--- config.mk ---
export PLATFORM = ihp-sg13g2
export DESIGN_NAME = idct_unit_flat
export DESIGN_NICKNAME = d
export VERILOG_FILES = /design/src/rtl/idct_unit_if.sv /design/src/rtl/idct_unit.sv /design/src/flat_wrapper.sv
export SDC_FILE = /design/constraint.sdc
export NUM_CORES = 1
export LEC_CHECK = 0
export BUFFER_PORTS_ARGS = -buffer_cell sg13g2_buf_2
export CAP_MARGIN = 20
export CORE_MARGIN = 17
export CORE_UTILIZATION = 57
export CTS_CLUSTER_DIAMETER = 40
export DETAILED_ROUTE_END_ITERATION = 10
export HOLD_SLACK_MARGIN = 0.08
export PLACE_DENSITY = 0.78
export SYNTH_ARGS = -nofsm -noshare
export SYNTH_HDL_FRONTEND = slang
export SYNTH_SLANG_ARGS = --single-unit
--- constraint.sdc ---
create_clock -name clk -period 7.8 [get_ports clk]
set_clock_uncertainty 0.15 [all_clocks]
set_input_delay 1.17 -clock clk [delete_from_list [all_inputs] [get_ports clk]]
set_output_delay 1.17 -clock clk [all_outputs]
set_load 0.01 [all_outputs]
--- src/rtl/idct_unit_if.sv ---
// rtl/idct_unit_if.sv - coefficient input / sample output bundle for one IDCT output lane
interface idct_if #(
   parameter int COEF_W = 12,
   parameter int OUT_W  = 12
);
   logic                     ena;
   logic                     dstrb;
   logic                     din_vld;
   logic signed [COEF_W-1:0] din;
   logic signed [OUT_W-1:0]  dout;
   logic                     dout_vld;
   logic                     busy;
   logic                     err;

   modport master (
      output ena, dstrb, din_vld, din,
      input  dout, dout_vld, busy, err
   );

   modport slave (
      input  ena, dstrb, din_vld, din,
      output dout, dout_vld, busy, err
   );
endinterface

--- src/rtl/idct_unit.sv ---
// rtl/idct_unit.sv - one output lane f(X) of the 8-point 1-D inverse DCT
module idct_unit #(
   parameter int X       = 0,
   parameter int COEF_W  = 12,
   parameter int CONST_W = 12,
   parameter int OUT_W   = 12
) (
   input logic  clk,
   input logic  rst,
   idct_if.slave bus
);
   localparam int PROD_W = COEF_W + CONST_W;
   localparam int ACC_W  = PROD_W + 3;
   localparam logic signed [ACC_W-1:0] OUT_MAX = ACC_W'((2 ** (OUT_W - 1)) - 1);
   localparam logic signed [ACC_W-1:0] OUT_MIN = -ACC_W'(2 ** (OUT_W - 1));

   typedef enum logic {IDLE, ACC} state_t;

   state_t                    state, state_n;
   logic [2:0]                count, count_n, u;
   logic                      accept, take, first, last, viol;
   logic signed [CONST_W-1:0] coef;
   logic signed [PROD_W-1:0]  prod_d, prod;
   logic                      p_vld, p_first, p_last, a_last;
   logic signed [ACC_W-1:0]   acc, rnd;

   // cos((2X+1)u*pi/16) folded onto the first quadrant; X is fixed, so this is a constant table on u
   function automatic logic signed [CONST_W-1:0] cos_const(input logic [2:0] idx);
      int m;
      int mag;
      logic neg;
      m   = ((2 * X + 1) * int'(idx)) % 32;
      if (m > 16) m = 32 - m;
      neg = (m > 8);
      if (neg) m = 16 - m;
      mag = 0;
      case (m)
         0: mag = 1024;
         1: mag = 1004;
         2: mag = 946;
         3: mag = 851;
         4: mag = 724;
         5: mag = 569;
         6: mag = 392;
         7: mag = 200;
         default: mag = 0;
      endcase
      if (idx == 3'd0) begin
         mag = 724;
         neg = 1'b0;
      end
      return CONST_W'(neg ? -mag : mag);
   endfunction

   assign accept = bus.ena & bus.din_vld;
   assign coef   = cos_const(u);
   assign prod_d = bus.din * coef;
   assign rnd    = (acc + ACC_W'(1024)) >>> 11;
   assign bus.busy = (state == ACC);

   always_comb begin
      state_n = state;
      count_n = count;
      u       = count;
      take    = 1'b0;
      first   = 1'b0;
      last    = 1'b0;
      viol    = 1'b0;
      if (accept) begin
         if (bus.dstrb) begin
            // a strobe inside a vector drops the partial sum and restarts on this sample
            take    = 1'b1;
            first   = 1'b1;
            u       = 3'd0;
            count_n = 3'd1;
            state_n = ACC;
            viol    = (state == ACC);
         end else if (state == ACC) begin
            take    = 1'b1;
            count_n = count + 3'd1;
            if (count == 3'd7) begin
               last    = 1'b1;
               count_n = 3'd0;
               state_n = IDLE;
            end
         end else begin
            viol = 1'b1;
         end
      end
   end

   always_ff @(posedge clk or posedge rst) begin
      if (rst) begin
         state        <= IDLE;
         count        <= 3'd0;
         bus.err      <= 1'b0;
         p_vld        <= 1'b0;
         p_first      <= 1'b0;
         p_last       <= 1'b0;
         prod         <= '0;
         acc          <= '0;
         a_last       <= 1'b0;
         bus.dout     <= '0;
         bus.dout_vld <= 1'b0;
      end else if (bus.ena) begin
         state        <= state_n;
         count        <= count_n;
         bus.err      <= viol;
         p_vld        <= take;
         p_first      <= first;
         p_last       <= last;
         prod         <= prod_d;
         if (p_vld) acc <= p_first ? ACC_W'(prod) : acc + ACC_W'(prod);
         a_last       <= p_vld & p_last;
         bus.dout_vld <= a_last;
         if (a_last) begin
            if (rnd > OUT_MAX)      bus.dout <= OUT_MAX[OUT_W-1:0];
            else if (rnd < OUT_MIN) bus.dout <= OUT_MIN[OUT_W-1:0];
            else                    bus.dout <= rnd[OUT_W-1:0];
         end
      end
   end
endmodule

--- src/flat_wrapper.sv ---
// flat-port wrapper written by rule: the top's interface ports become plain ports
module idct_unit_flat 
#(
   parameter int X       = 0,
   parameter int COEF_W  = 12,
   parameter int CONST_W = 12,
   parameter int OUT_W   = 12
)
  (clk, rst, bus_ena, bus_dstrb, bus_din_vld, bus_din, bus_dout, bus_dout_vld, bus_busy, bus_err);
  idct_if #(.COEF_W(COEF_W), .OUT_W(OUT_W)) bus_i ();
  input logic clk;
  input logic rst;
  input wire logic [$bits(bus_i.ena)-1:0] bus_ena;
  input wire logic [$bits(bus_i.dstrb)-1:0] bus_dstrb;
  input wire logic [$bits(bus_i.din_vld)-1:0] bus_din_vld;
  input wire logic [$bits(bus_i.din)-1:0] bus_din;
  output wire logic [$bits(bus_i.dout)-1:0] bus_dout;
  output wire logic [$bits(bus_i.dout_vld)-1:0] bus_dout_vld;
  output wire logic [$bits(bus_i.busy)-1:0] bus_busy;
  output wire logic [$bits(bus_i.err)-1:0] bus_err;
  assign bus_i.ena = bus_ena;
  assign bus_i.dstrb = bus_dstrb;
  assign bus_i.din_vld = bus_din_vld;
  assign bus_i.din = bus_din;
  assign bus_dout = bus_i.dout;
  assign bus_dout_vld = bus_i.dout_vld;
  assign bus_busy = bus_i.busy;
  assign bus_err = bus_i.err;
  idct_unit #(.X(X), .COEF_W(COEF_W), .CONST_W(CONST_W), .OUT_W(OUT_W)) u_core (.clk(clk), .rst(rst), .bus(bus_i));
endmodule
==> results of run 1 <==
per-stage QoR:
| stage | hold WS, ns | instance area, um2 | utilization [%] | setup slack (ns) | instances |
|---|---|---|---|---|---|
| after floorplan | 0.118 | 20400 | - | 3.19 | 1783 |
| after global placement | 0.124 | 19400 | 55.5 | 2.29 | 1716 |
| after detailed placement | 0.128 | 19400 | 55.5 | 2.13 | 1716 |
| after CTS | 0.136 | 20200 | 57.8 | 2.43 | 1742 |
| after global routing | 0.147 | 20200 | 57.8 | 2.03 | 1742 |
| final | 0.131 | 20200 | 57.8 | 2.36 | 1742 |
worst max-delay path: stages:
cell,delay (ns)
buf_2,0.11
and3_1,0.23
buf_1,0.20
buf_1,0.21
buf_1,0.22
o21ai_1,0.17
and2_1,0.13
a221oi_1,0.21
a22oi_1,0.20
or2_1,0.15
a221oi_1,0.25
a21o_1,0.18
and4_1,0.17
o21ai_1,0.09
a22oi_1,0.15
a221oi_1,0.13
nand3b_1,0.15
a221oi_1,0.24
o21ai_1,0.15
a21oi_2,0.17
a21oi_2,0.08
o21ai_1,0.19
mux2_1,0.22
a21oi_2,0.07
xnor2_1,0.10
nand2_2,0.07
o21ai_1,0.05
state kept, by name, indices dropped and copies added, names as in the netlist:
register,flops
u_core.p_vld,1
u_core.p_first,1
u_core.p_last,1
u_core.count,3
u_core.bus.dout_vld,1
u_core.bus.err,1
u_core.prod,22
u_core.bus.dout,12
u_core.acc,27
u_core.bus.busy,1
u_core.a_last,1
per-layer routing:
layer	up-vias	part of all wire, %
Metal1	6021	-
Metal2	5436	50
Metal3	600	42
Metal4	11	7.9
Metal5	-	0.091
Yosys cell counts (all sizes together) (32+ instances only):
library cell	instances
dfrbpq	71
xor2	38
and2	42
nand3	80
a21oi	162
a221oi	41
a22oi	45
buf	224
nor3	77
inv	76
nand2	196
a21o	53
mux2	33
nor2	139
o21ai	208
nand4	32
xnor2	135
worst paths after layout:
| kind | from | end | slack (ns) | depth (start not counted) |
|---|---|---|---|---|
| max in group asynchronous | rst | u_core.acc[26] | 5.65 | 5 |
| min in group asynchronous | rst | u_core.prod[12] | 1.09 | 2 |
| worst min-delay path | u_core.bus.dout[7] | u_core.bus.dout[7] | 0.13 | 2 |
| worst max-delay path | bus_ena | u_core.prod[19] | 2.36 | 27 |
| worst max register to register | u_core.count[2] | u_core.prod[19] | 2.85 | 25 |
| worst min register to register | u_core.bus.dout[7] | u_core.bus.dout[7] | 0.13 | 2 |
layout make-up:
cell class / instances / area share [%]
multi-input combinational: 1412 / 70.8
sequential: 71 / 17.2
timing repair buffer: 157 / 5.92
clock buffer: 17 / 3.71
inverter: 76 / 2.08
clock inverter: 9 / 0.243
kinds of logic after synthesis:
kind of cell,after synthesis,synth area share (%)
compound gates,509,25.3
xor+xnor,173,12.3
buf+inv,300,12.7
flops,71,17.1
mux,33,2.95
simple gates,697,29.7
==> results.yml, run 1 <==
status:
  status: "finished with violations"
  failed_checks: "max-fanout violations"
global_route:
  grt.metal2_usage_pct: 28.6
  antenna_found_initial: 0
  grt_max_degree: 17
  grt-ovfl-total: 0
  grt_pass1_wl_um: 66700
  metal3_usage_pct: 16.2
  use_metal4_pct: 0.433
  grt_pass1_vias: 11000
  busiest_layer: "Metal2"
  grt_usage_pct: 11.0
detailed_routing:
  wl_metal2_um: 20900
  wirelength_um: 41600
  via_per_inst: 6.93
  drt-initial-drc-count: 832
  drt-pass1-iter-count: 5
  dr_wl_metal4_um: 3280
  metal3_wirelength_um: 17400
  wl_per_cell_um: 23.9
  ant_nets: 0
  via_count: 12100
  drc: 0
clocking:
  root_buffer: "buf_8"
  htreeDepth: 4
  clock_latency_ns: 0.29
  cts_setup_buffers: 0
  cts_tree: "built"
  clock-sinks: 71
  clock_path_buffers: 2
  clk_pin_slew_ns: 0.03
  cts_buffers: 17
  cts-hold-fix-buffers: 0
  cts_resized: 0
sta:
  fin_crit_sh_pct: 69.8
  rsz0062_at_grt: "false"
  setup_viol: 0
  fanout_violations: 1
  min_period_ns: 5.44
  setup_tns_ns: 0
  max_freq_ghz: 0.184
  slew_violations: 0
  relSlewSlack_pct: 77.6
  hold_violations: 0
  max_slew.worst_pin.slew_ns: 0.561
setup_path:
  crit_arrival_ns: 5.45
  endpoint_kind: "flip-flop"
  worst_setup_path_start_kind: "input port"
  cp_max_fo: 8
  critPathRequiredTime_ns: 7.81
  worstSetupPathType: "input port to flip-flop"
final_layout:
  layout_common_cells: "208 x o21ai_1, 194 x nand2_1, 156 x a21oi_1"
  fin_nets: 1752
  antenna_cells: 0
  multi_input_area_um2: 14300
  ff_latch_area_um2: 3480
  drive_gt1_share_pct: 4.19
  area_growth_pct: -0.820
  final_common_cell: "o21ai_1"
  n_fill_cell: 2053
synthesis:
  netlist_instances: 1783
  netlist_top_cells_area: "dfrbpq_1 17%, xnor2_1 9.6%, o21ai_1 9.3%, a21oi_1 6.9%, nand2_1 6.9%"
  yosysTopAreaCell: "dfrbpq_1"
  ys.flop_type: "dfrbpq_1"
  syn_area_per_cell_um2: 11.4
  yosysTopAreaCellShare_pct: 17.1
  ys_seq_elements: 71
  synthesis.nets: 1800
  yosysWarnings: 1
  synth_cell_types: 40
  netlist_area_um2: 20400
  yosysSeqAreaShare_pct: 17.1
placed_design:
  io_buffers: 31
  gp_congestion: 0.550
  dp_hpwl_um: 33600
floorplanning:
  dieHeight_um: 223
  row_count: 49
  ioPinCount: 32
  tapCellCount: 0
  core-area_um2: 34900
  floorplan.die_area_um2: 49700
  start_util_pct: 58.3
  die_x_um: 223
flow_run:
  drv_cap: 0
worst_hold_path:
  min_path_type: "flip-flop to flip-flop"
Power of run 1 is left out: the tool's default activity adds up to more than one toggle a clock period on the data nets, which glitch-free logic cannot reach.
==> inputs of run 2 (changes only) <==
--- a/config.mk
+++ b/config.mk
@@ -5,6 +5,7 @@
 export SDC_FILE = /design/constraint.sdc
 export NUM_CORES = 1
 export LEC_CHECK = 0
+export ABC_AREA = 1
 export BUFFER_PORTS_ARGS = -buffer_cell sg13g2_buf_2
 export CAP_MARGIN = 20
 export CORE_MARGIN = 17
==> constraint.sdc (replaced) <==
create_clock -name clk -period 5.2 [get_ports clk]
set_clock_uncertainty 0.15 [all_clocks]
set_input_delay 0.78 -clock clk [delete_from_list [all_inputs] [get_ports clk]]
set_output_delay 0.78 -clock clk [all_outputs]
set_load 0.01 [all_outputs]
==> results.yml, run 2 <==
status:
  status: "finished with violations"
  failed_checks: "max-fanout violations"
setup_path:
  cp_max_fo: 7
  cp-endpoint: "u_core.prod[20]"
  worst_setup_path_start_kind: "input port"
  slowest_delay_ns: 0.34
  cpLargestDelayFamily: "simple AND/OR/NAND/NOR gates"
  crit_arrival_ns: 4.42
  reg2reg_from: "u_core.count[1]"
  endpoint_kind: "flip-flop"
  worstSetupPathDepth: 29
  worstSetupPathType: "input port to flip-flop"
  r2r.worst_path.cells: 35
  path_common_cell: "nand2_2"
  crit_slowest_cell: "nand3_1"
  critPathRequiredTime_ns: 5.23
  r2r_end: "u_core.prod[20]"
  cp_num_buf_inv: 2
  reg2reg_slack_ns: 1.47
  startpoint: "bus_ena"
flow_run:
  drv_cap: 0
final_layout:
  drive_gt1_share_pct: 7.51
  top_regs: "u_core.acc: 27 flops, u_core.prod: 22 flops, u_core.bus.dout: 12 flops"
  ff_latch_area_um2: 3480
  multi_input_area_um2: 11000
  layout_common_cells: "263 x nand2_1, 188 x inv_1, 185 x nor2_1"
  n_fill_cell: 1556
  fin_nets: 1515
  final_common_cell: "nand2_1"
  antenna_cells: 0
  area_growth_pct: 5.10
  top_register: "u_core.acc"
  largest_register_ffs: 27
  final_cells: 1505
sta:
  fin_crit_sh_pct: 84.4
  min_period_ns: 4.39
  hold_violations: 0
  max_slew.worst_pin.slew_ns: 0.368
  setup_viol: 0
  relSlewSlack_pct: 85.3
  rsz0062_at_grt: "false"
  max_freq_ghz: 0.228
  setup_tns_ns: 0
  slew_violations: 0
  fanout_violations: 1
floorplanning:
  floorplan.die_area_um2: 40800
  ioPinCount: 32
  core-area_um2: 27200
  dieHeight_um: 202
  start_util_pct: 59.0
  tapCellCount: 0
  die_x_um: 202
  row_count: 43
global_route:
  grt_pass1_vias: 8390
  busiest_layer: "Metal2"
  grt_max_degree: 17
  grt.metal2_usage_pct: 21.7
  grt-ovfl-total: 0
  grt_usage_pct: 8.96
  antenna_found_initial: 0
  use_metal4_pct: 0.206
  metal3_usage_pct: 14.7
  grt_pass1_wl_um: 45600
clocking:
  clock_path_buffers: 2
  clock_latency_ns: 0.30
  cts_setup_buffers: 0
  cts_tree: "built"
  cts-hold-fix-buffers: 0
  clock-sinks: 71
  clk_pin_slew_ns: 0.03
  cts_resized: 0
  root_buffer: "buf_8"
  cts_buffers: 17
  htreeDepth: 4
synthesis:
  yosysSeqAreaShare_pct: 21.7
  yosysWarnings: 1
  synth_common_cells: "263 x nand2_1, 185 x nor2_1, 179 x inv_1"
  ys.flop_type: "dfrbpq_1"
  synth_cell_types: 32
  synthesis.nets: 1469
  netlist_area_um2: 16100
  yosysTopAreaCellShare_pct: 21.7
  netlist_instances: 1452
  netlist_top_cells_area: "dfrbpq_1 22%, nand2_1 12%, xnor2_1 10%, nor2_1 8.4%, xor2_1 7.7%"
  syn_area_per_cell_um2: 11.1
  synth.most_common_cell: "nand2_1"
  yosysTopAreaCell: "dfrbpq_1"
  ys_seq_elements: 71
worst_hold_path:
  min_from: "u_core.bus.err"
  min_path_type: "flip-flop to flip-flop"
  holdPathStages: 2
detailed_routing:
  wl_per_cell_um: 18.3
  via_per_inst: 5.76
  via_count: 8665
  wirelength_um: 27500
  ant_nets: 0
  drt-pass1-iter-count: 4
  drc: 0
  drt-initial-drc-count: 430
placed_design:
  gp_congestion: 0.483
  io_buffers: 31
  dp_hpwl_um: 23000
  dp.cells: 1479
==> run 2: cell count changes in the layout (fill, tap and decap cells not counted), sizes merged, moves of 26 or more <==
cell	previous run	this run
a21o	53	19
a21oi	162	91
a221oi	41	1
buf	174	90
inv	85	197
mux2	33	1
nand2	196	300
nand3	80	106
nand4	32	4
nor2	139	197
nor3	77	6
o21ai	208	66
or2	30	1
xor2	38	85
==> run 2: tightest hold or removal path, stage by stage (launching register included) <==
cell and delay, ns:
dfrbpq_1 0.18, nand2_1 0.04, o21ai_1 0.04
==> run 2: layout make-up <==
| type | instances | area share, % |
|---|---|---|
| clock buffers | 17 | 4.44 |
| inverters | 188 | 6.18 |
| flip-flops and latches | 71 | 20.6 |
| multi-input cells | 1147 | 65.0 |
| repair buffers | 73 | 3.47 |
| clock inverters | 9 | 0.290 |
==> run 2: cells by family after synthesis <==
kind of cell | share of synthesized area (%)
AO/OA/AOI/OAI | 13.1
buffers and inverters | 10.0
AND/OR/NAND/NOR | 37.4
multiplexers | 0.113
XOR/XNOR | 17.7
flip-flops | 21.7
==> run 2: through the flow <==
step	hold slack (ns)	utilization (%)	worst slack, ns	cell area, um2
global placement	0.131	59.1	0.720	16100
CTS	0.146	62.0	0.884	16900
finish	0.144	62.0	0.812	16900
global route	0.158	62.0	0.410	16900
floorplan	0.118	-	1.43	16100
detailed placement	0.139	59.1	0.576	16100
==> run 2: routing by layer <==
| metal | share of wire, % | wire (um) |
|---|---|---|
| Metal5 | 0.11 | 29 |
| Metal4 | 4.0 | 1100 |
| Metal3 | 44 | 12000 |
| Metal2 | 52 | 14400 |
==> run 2: worst min path at each step <==
| stage | endpoint |
|---|---|
| final | u_core.bus.err |
| after global placement | u_core.bus.dout_vld |
| after global routing | u_core.bus.dout[7] |
| after floorplan | u_core.a_last |
| after CTS | u_core.p_last |
| after detailed placement | u_core.bus.err |
Power of run 2 is left out for the same reason.
==> inputs of run 3 (changes only) <==
--- a/config.mk
+++ b/config.mk
@@ -5,7 +5,7 @@
 export SDC_FILE = /design/constraint.sdc
 export NUM_CORES = 1
 export LEC_CHECK = 0
-export ABC_AREA = 1
+export ABC_AREA = 0
 export BUFFER_PORTS_ARGS = -buffer_cell sg13g2_buf_2
 export CAP_MARGIN = 20
 export CORE_MARGIN = 17
@@ -13,7 +13,7 @@
 export CTS_CLUSTER_DIAMETER = 40
 export DETAILED_ROUTE_END_ITERATION = 10
 export HOLD_SLACK_MARGIN = 0.08
-export PLACE_DENSITY = 0.78
+export PLACE_DENSITY = 0.81
 export SYNTH_ARGS = -nofsm -noshare
 export SYNTH_HDL_FRONTEND = slang
 export SYNTH_SLANG_ARGS = --single-unit
==> constraint.sdc (replaced) <==
create_clock -name clk -period 3.85 [get_ports clk]
set_clock_uncertainty 0.15 [all_clocks]
set_input_delay 0.5775 -clock clk [delete_from_list [all_inputs] [get_ports clk]]
set_output_delay 0.5775 -clock clk [all_outputs]
set_load 0.01 [all_outputs]
==> results.yml, run 3 (synthesis gave the netlist of run 1 again) <==
status:
  failed_checks: "max-fanout violations, negative setup slack"
  status: "finished with violations"
global_route:
  grt_pass1_vias: 13100
  grt_max_degree: 17
  grt_pass1_wl_um: 79700
  antenna_found_initial: 0
  grt.metal2_usage_pct: 34.3
  grt-ovfl-total: 0
  use_metal4_pct: 1.26
  metal3_usage_pct: 18.8
  grt_usage_pct: 13.1
  busiest_layer: "Metal2"
placed_design:
  io_buffers: 31
  place_ws_ns: -0.463
  gp_congestion: 0.528
  dp_hpwl_um: 38800
clocking:
  cts_buffers: 17
  htreeDepth: 4
  cts-hold-fix-buffers: 0
  clk_pin_slew_ns: 0.03
  clock-sinks: 71
  clock_latency_ns: 0.29
  cts_tree: "built"
  root_buffer: "buf_8"
  clock_path_buffers: 2
detailed_routing:
  dr_wl_metal4_um: 5620
  drt-pass1-iter-count: 5
  drc: 0
  wl_per_cell_um: 22.2
  wirelength_um: 49700
  via_per_inst: 6.40
  wl_metal2_um: 24100
  ant_nets: 0
  drt-initial-drc-count: 1419
  via_count: 14300
  metal3_wirelength_um: 19900
final_layout:
  area_growth_pct: 20.4
  antenna_cells: 0
  ff_latch_area_um2: 3480
  fin_nets: 2247
  multi_input_area_um2: 14400
  final_common_cell: "buf_1"
  drive_gt1_share_pct: 8.54
  n_fill_cell: 1713
  largest_register_ffs: 27
  top_regs: "u_core.acc: 27 flops, u_core.prod: 22 flops, u_core.bus.dout: 12 flops"
  top_register: "u_core.acc"
  layout_common_cells: "531 x buf_1, 208 x o21ai_1, 189 x nand2_1"
setup_path:
  crit_arrival_ns: 4.17
  critPathRequiredTime_ns: 3.86
  cp_max_fo: 6
  slowest_delay_ns: 0.21
  worst_setup_path_start_kind: "input port"
  endpoint_kind: "flip-flop"
  path_common_cell: "o21ai_1"
  worstSetupPathType: "input port to flip-flop"
  crit_slowest_cell: "mux2_1"
floorplanning:
  ioPinCount: 32
  dieHeight_um: 223
  die_x_um: 223
  row_count: 49
  tapCellCount: 0
  core-area_um2: 34900
  start_util_pct: 58.3
  floorplan.die_area_um2: 49700
sta:
  max_slew.worst_pin.slew_ns: 0.323
  setup_tns_ns: -0.756
  setup_viol: 3
  worst_hold_slack_ns: 0.131
  rsz0062_at_grt: "true"
  fanout_violations: 1
  max_freq_ghz: 0.241
  fin_crit_sh_pct: 108
  slew_violations: 0
  relSlewSlack_pct: 87.1
  hold_violations: 0
  min_period_ns: 4.15
  finalWorstSetupSlack_ns: -0.304
flow_run:
  drv_cap: 0
worst_hold_path:
  min_path_type: "flip-flop to flip-flop"
==> run 3: changes by cell type in the layout (fill, tap and decap cells not counted), moves of 47 or more <==
| cell | previous run | this run |
|---|---|---|
| nand2_1 | 263 | 189 |
| o21ai_1 | 66 | 208 |
| inv_1 | 188 | 82 |
| nor2_1 | 185 | 133 |
| nor3_1 | 6 | 70 |
| a21oi_1 | 88 | 146 |
| xor2_1 | 85 | 38 |
| buf_2 | 31 | 89 |
| buf_1 | 42 | 531 |
==> run 3: timing repair <==
item | 4_1_cts | 5_1_grt
setup buffers | 76 | 40
pin swaps | 83 | 48
resized for setup | 39 | 22
setup endpoints to repair | 3 | 14
endpoints found under the hold margin | 0 | 0
==> run 3: final cells by class <==
class	count	area share, %
Clock inverter	9	0.200
Timing Repair Buffer	652	22.0
Multi-Input combinational cell	1412	58.8
Inverter	76	1.71
Sequential cell	71	14.2
Clock buffer	17	3.06
==> run 3: path summary, 6_finish.rpt <==
| check | from | to | depth (start not counted) | slack [ns] |
|---|---|---|---|---|
| hold reg to reg | u_core.bus.dout[5] | u_core.bus.dout[5] | 2 | 0.13 |
| setup / recovery | bus_din_vld | u_core.prod[19] | 29 | -0.30 |
| hold / removal | u_core.bus.dout[5] | u_core.bus.dout[5] | 2 | 0.13 |
| min in group asynchronous | rst | u_core.prod[18] | 2 | 0.52 |
| setup reg to reg | u_core.count[2] | u_core.prod[19] | 28 | -0.27 |
| max in group asynchronous | rst | u_core.acc[1] | 5 | 2.28 |
==> run 3: stage by stage <==
| stage | instances | utilization (%) | instance area (um2) |
|---|---|---|---|
| floorplan | 1783 | - | 20400 |
| detailed placement | 2117 | 64.9 | 22700 |
| finish | 2237 | 70.2 | 24500 |
| global placement | 2117 | 64.9 | 22700 |
| CTS | 2217 | 69.4 | 24200 |
| global route | 2237 | 70.2 | 24500 |
==> run 3: per-layer routing <==
metal   vias to the layer above  share of wire, %
Metal1                     7035                 -
Metal2                     6343                49
Metal3                      935                40
Metal4                       10                11
Metal5                        -              0.12
==> run 3: critical path: cells and delay by family <==
family | cells | cell delay [ns]
AOI/OAI and AO/OA | 12 | 1.50
and+or+nand+nor | 5 | 0.58
muxes | 2 | 0.39
xor gates and xnor gates | 4 | 0.59
buffers and inverters | 6 | 0.54
Power of run 3 is left out for the same reason.
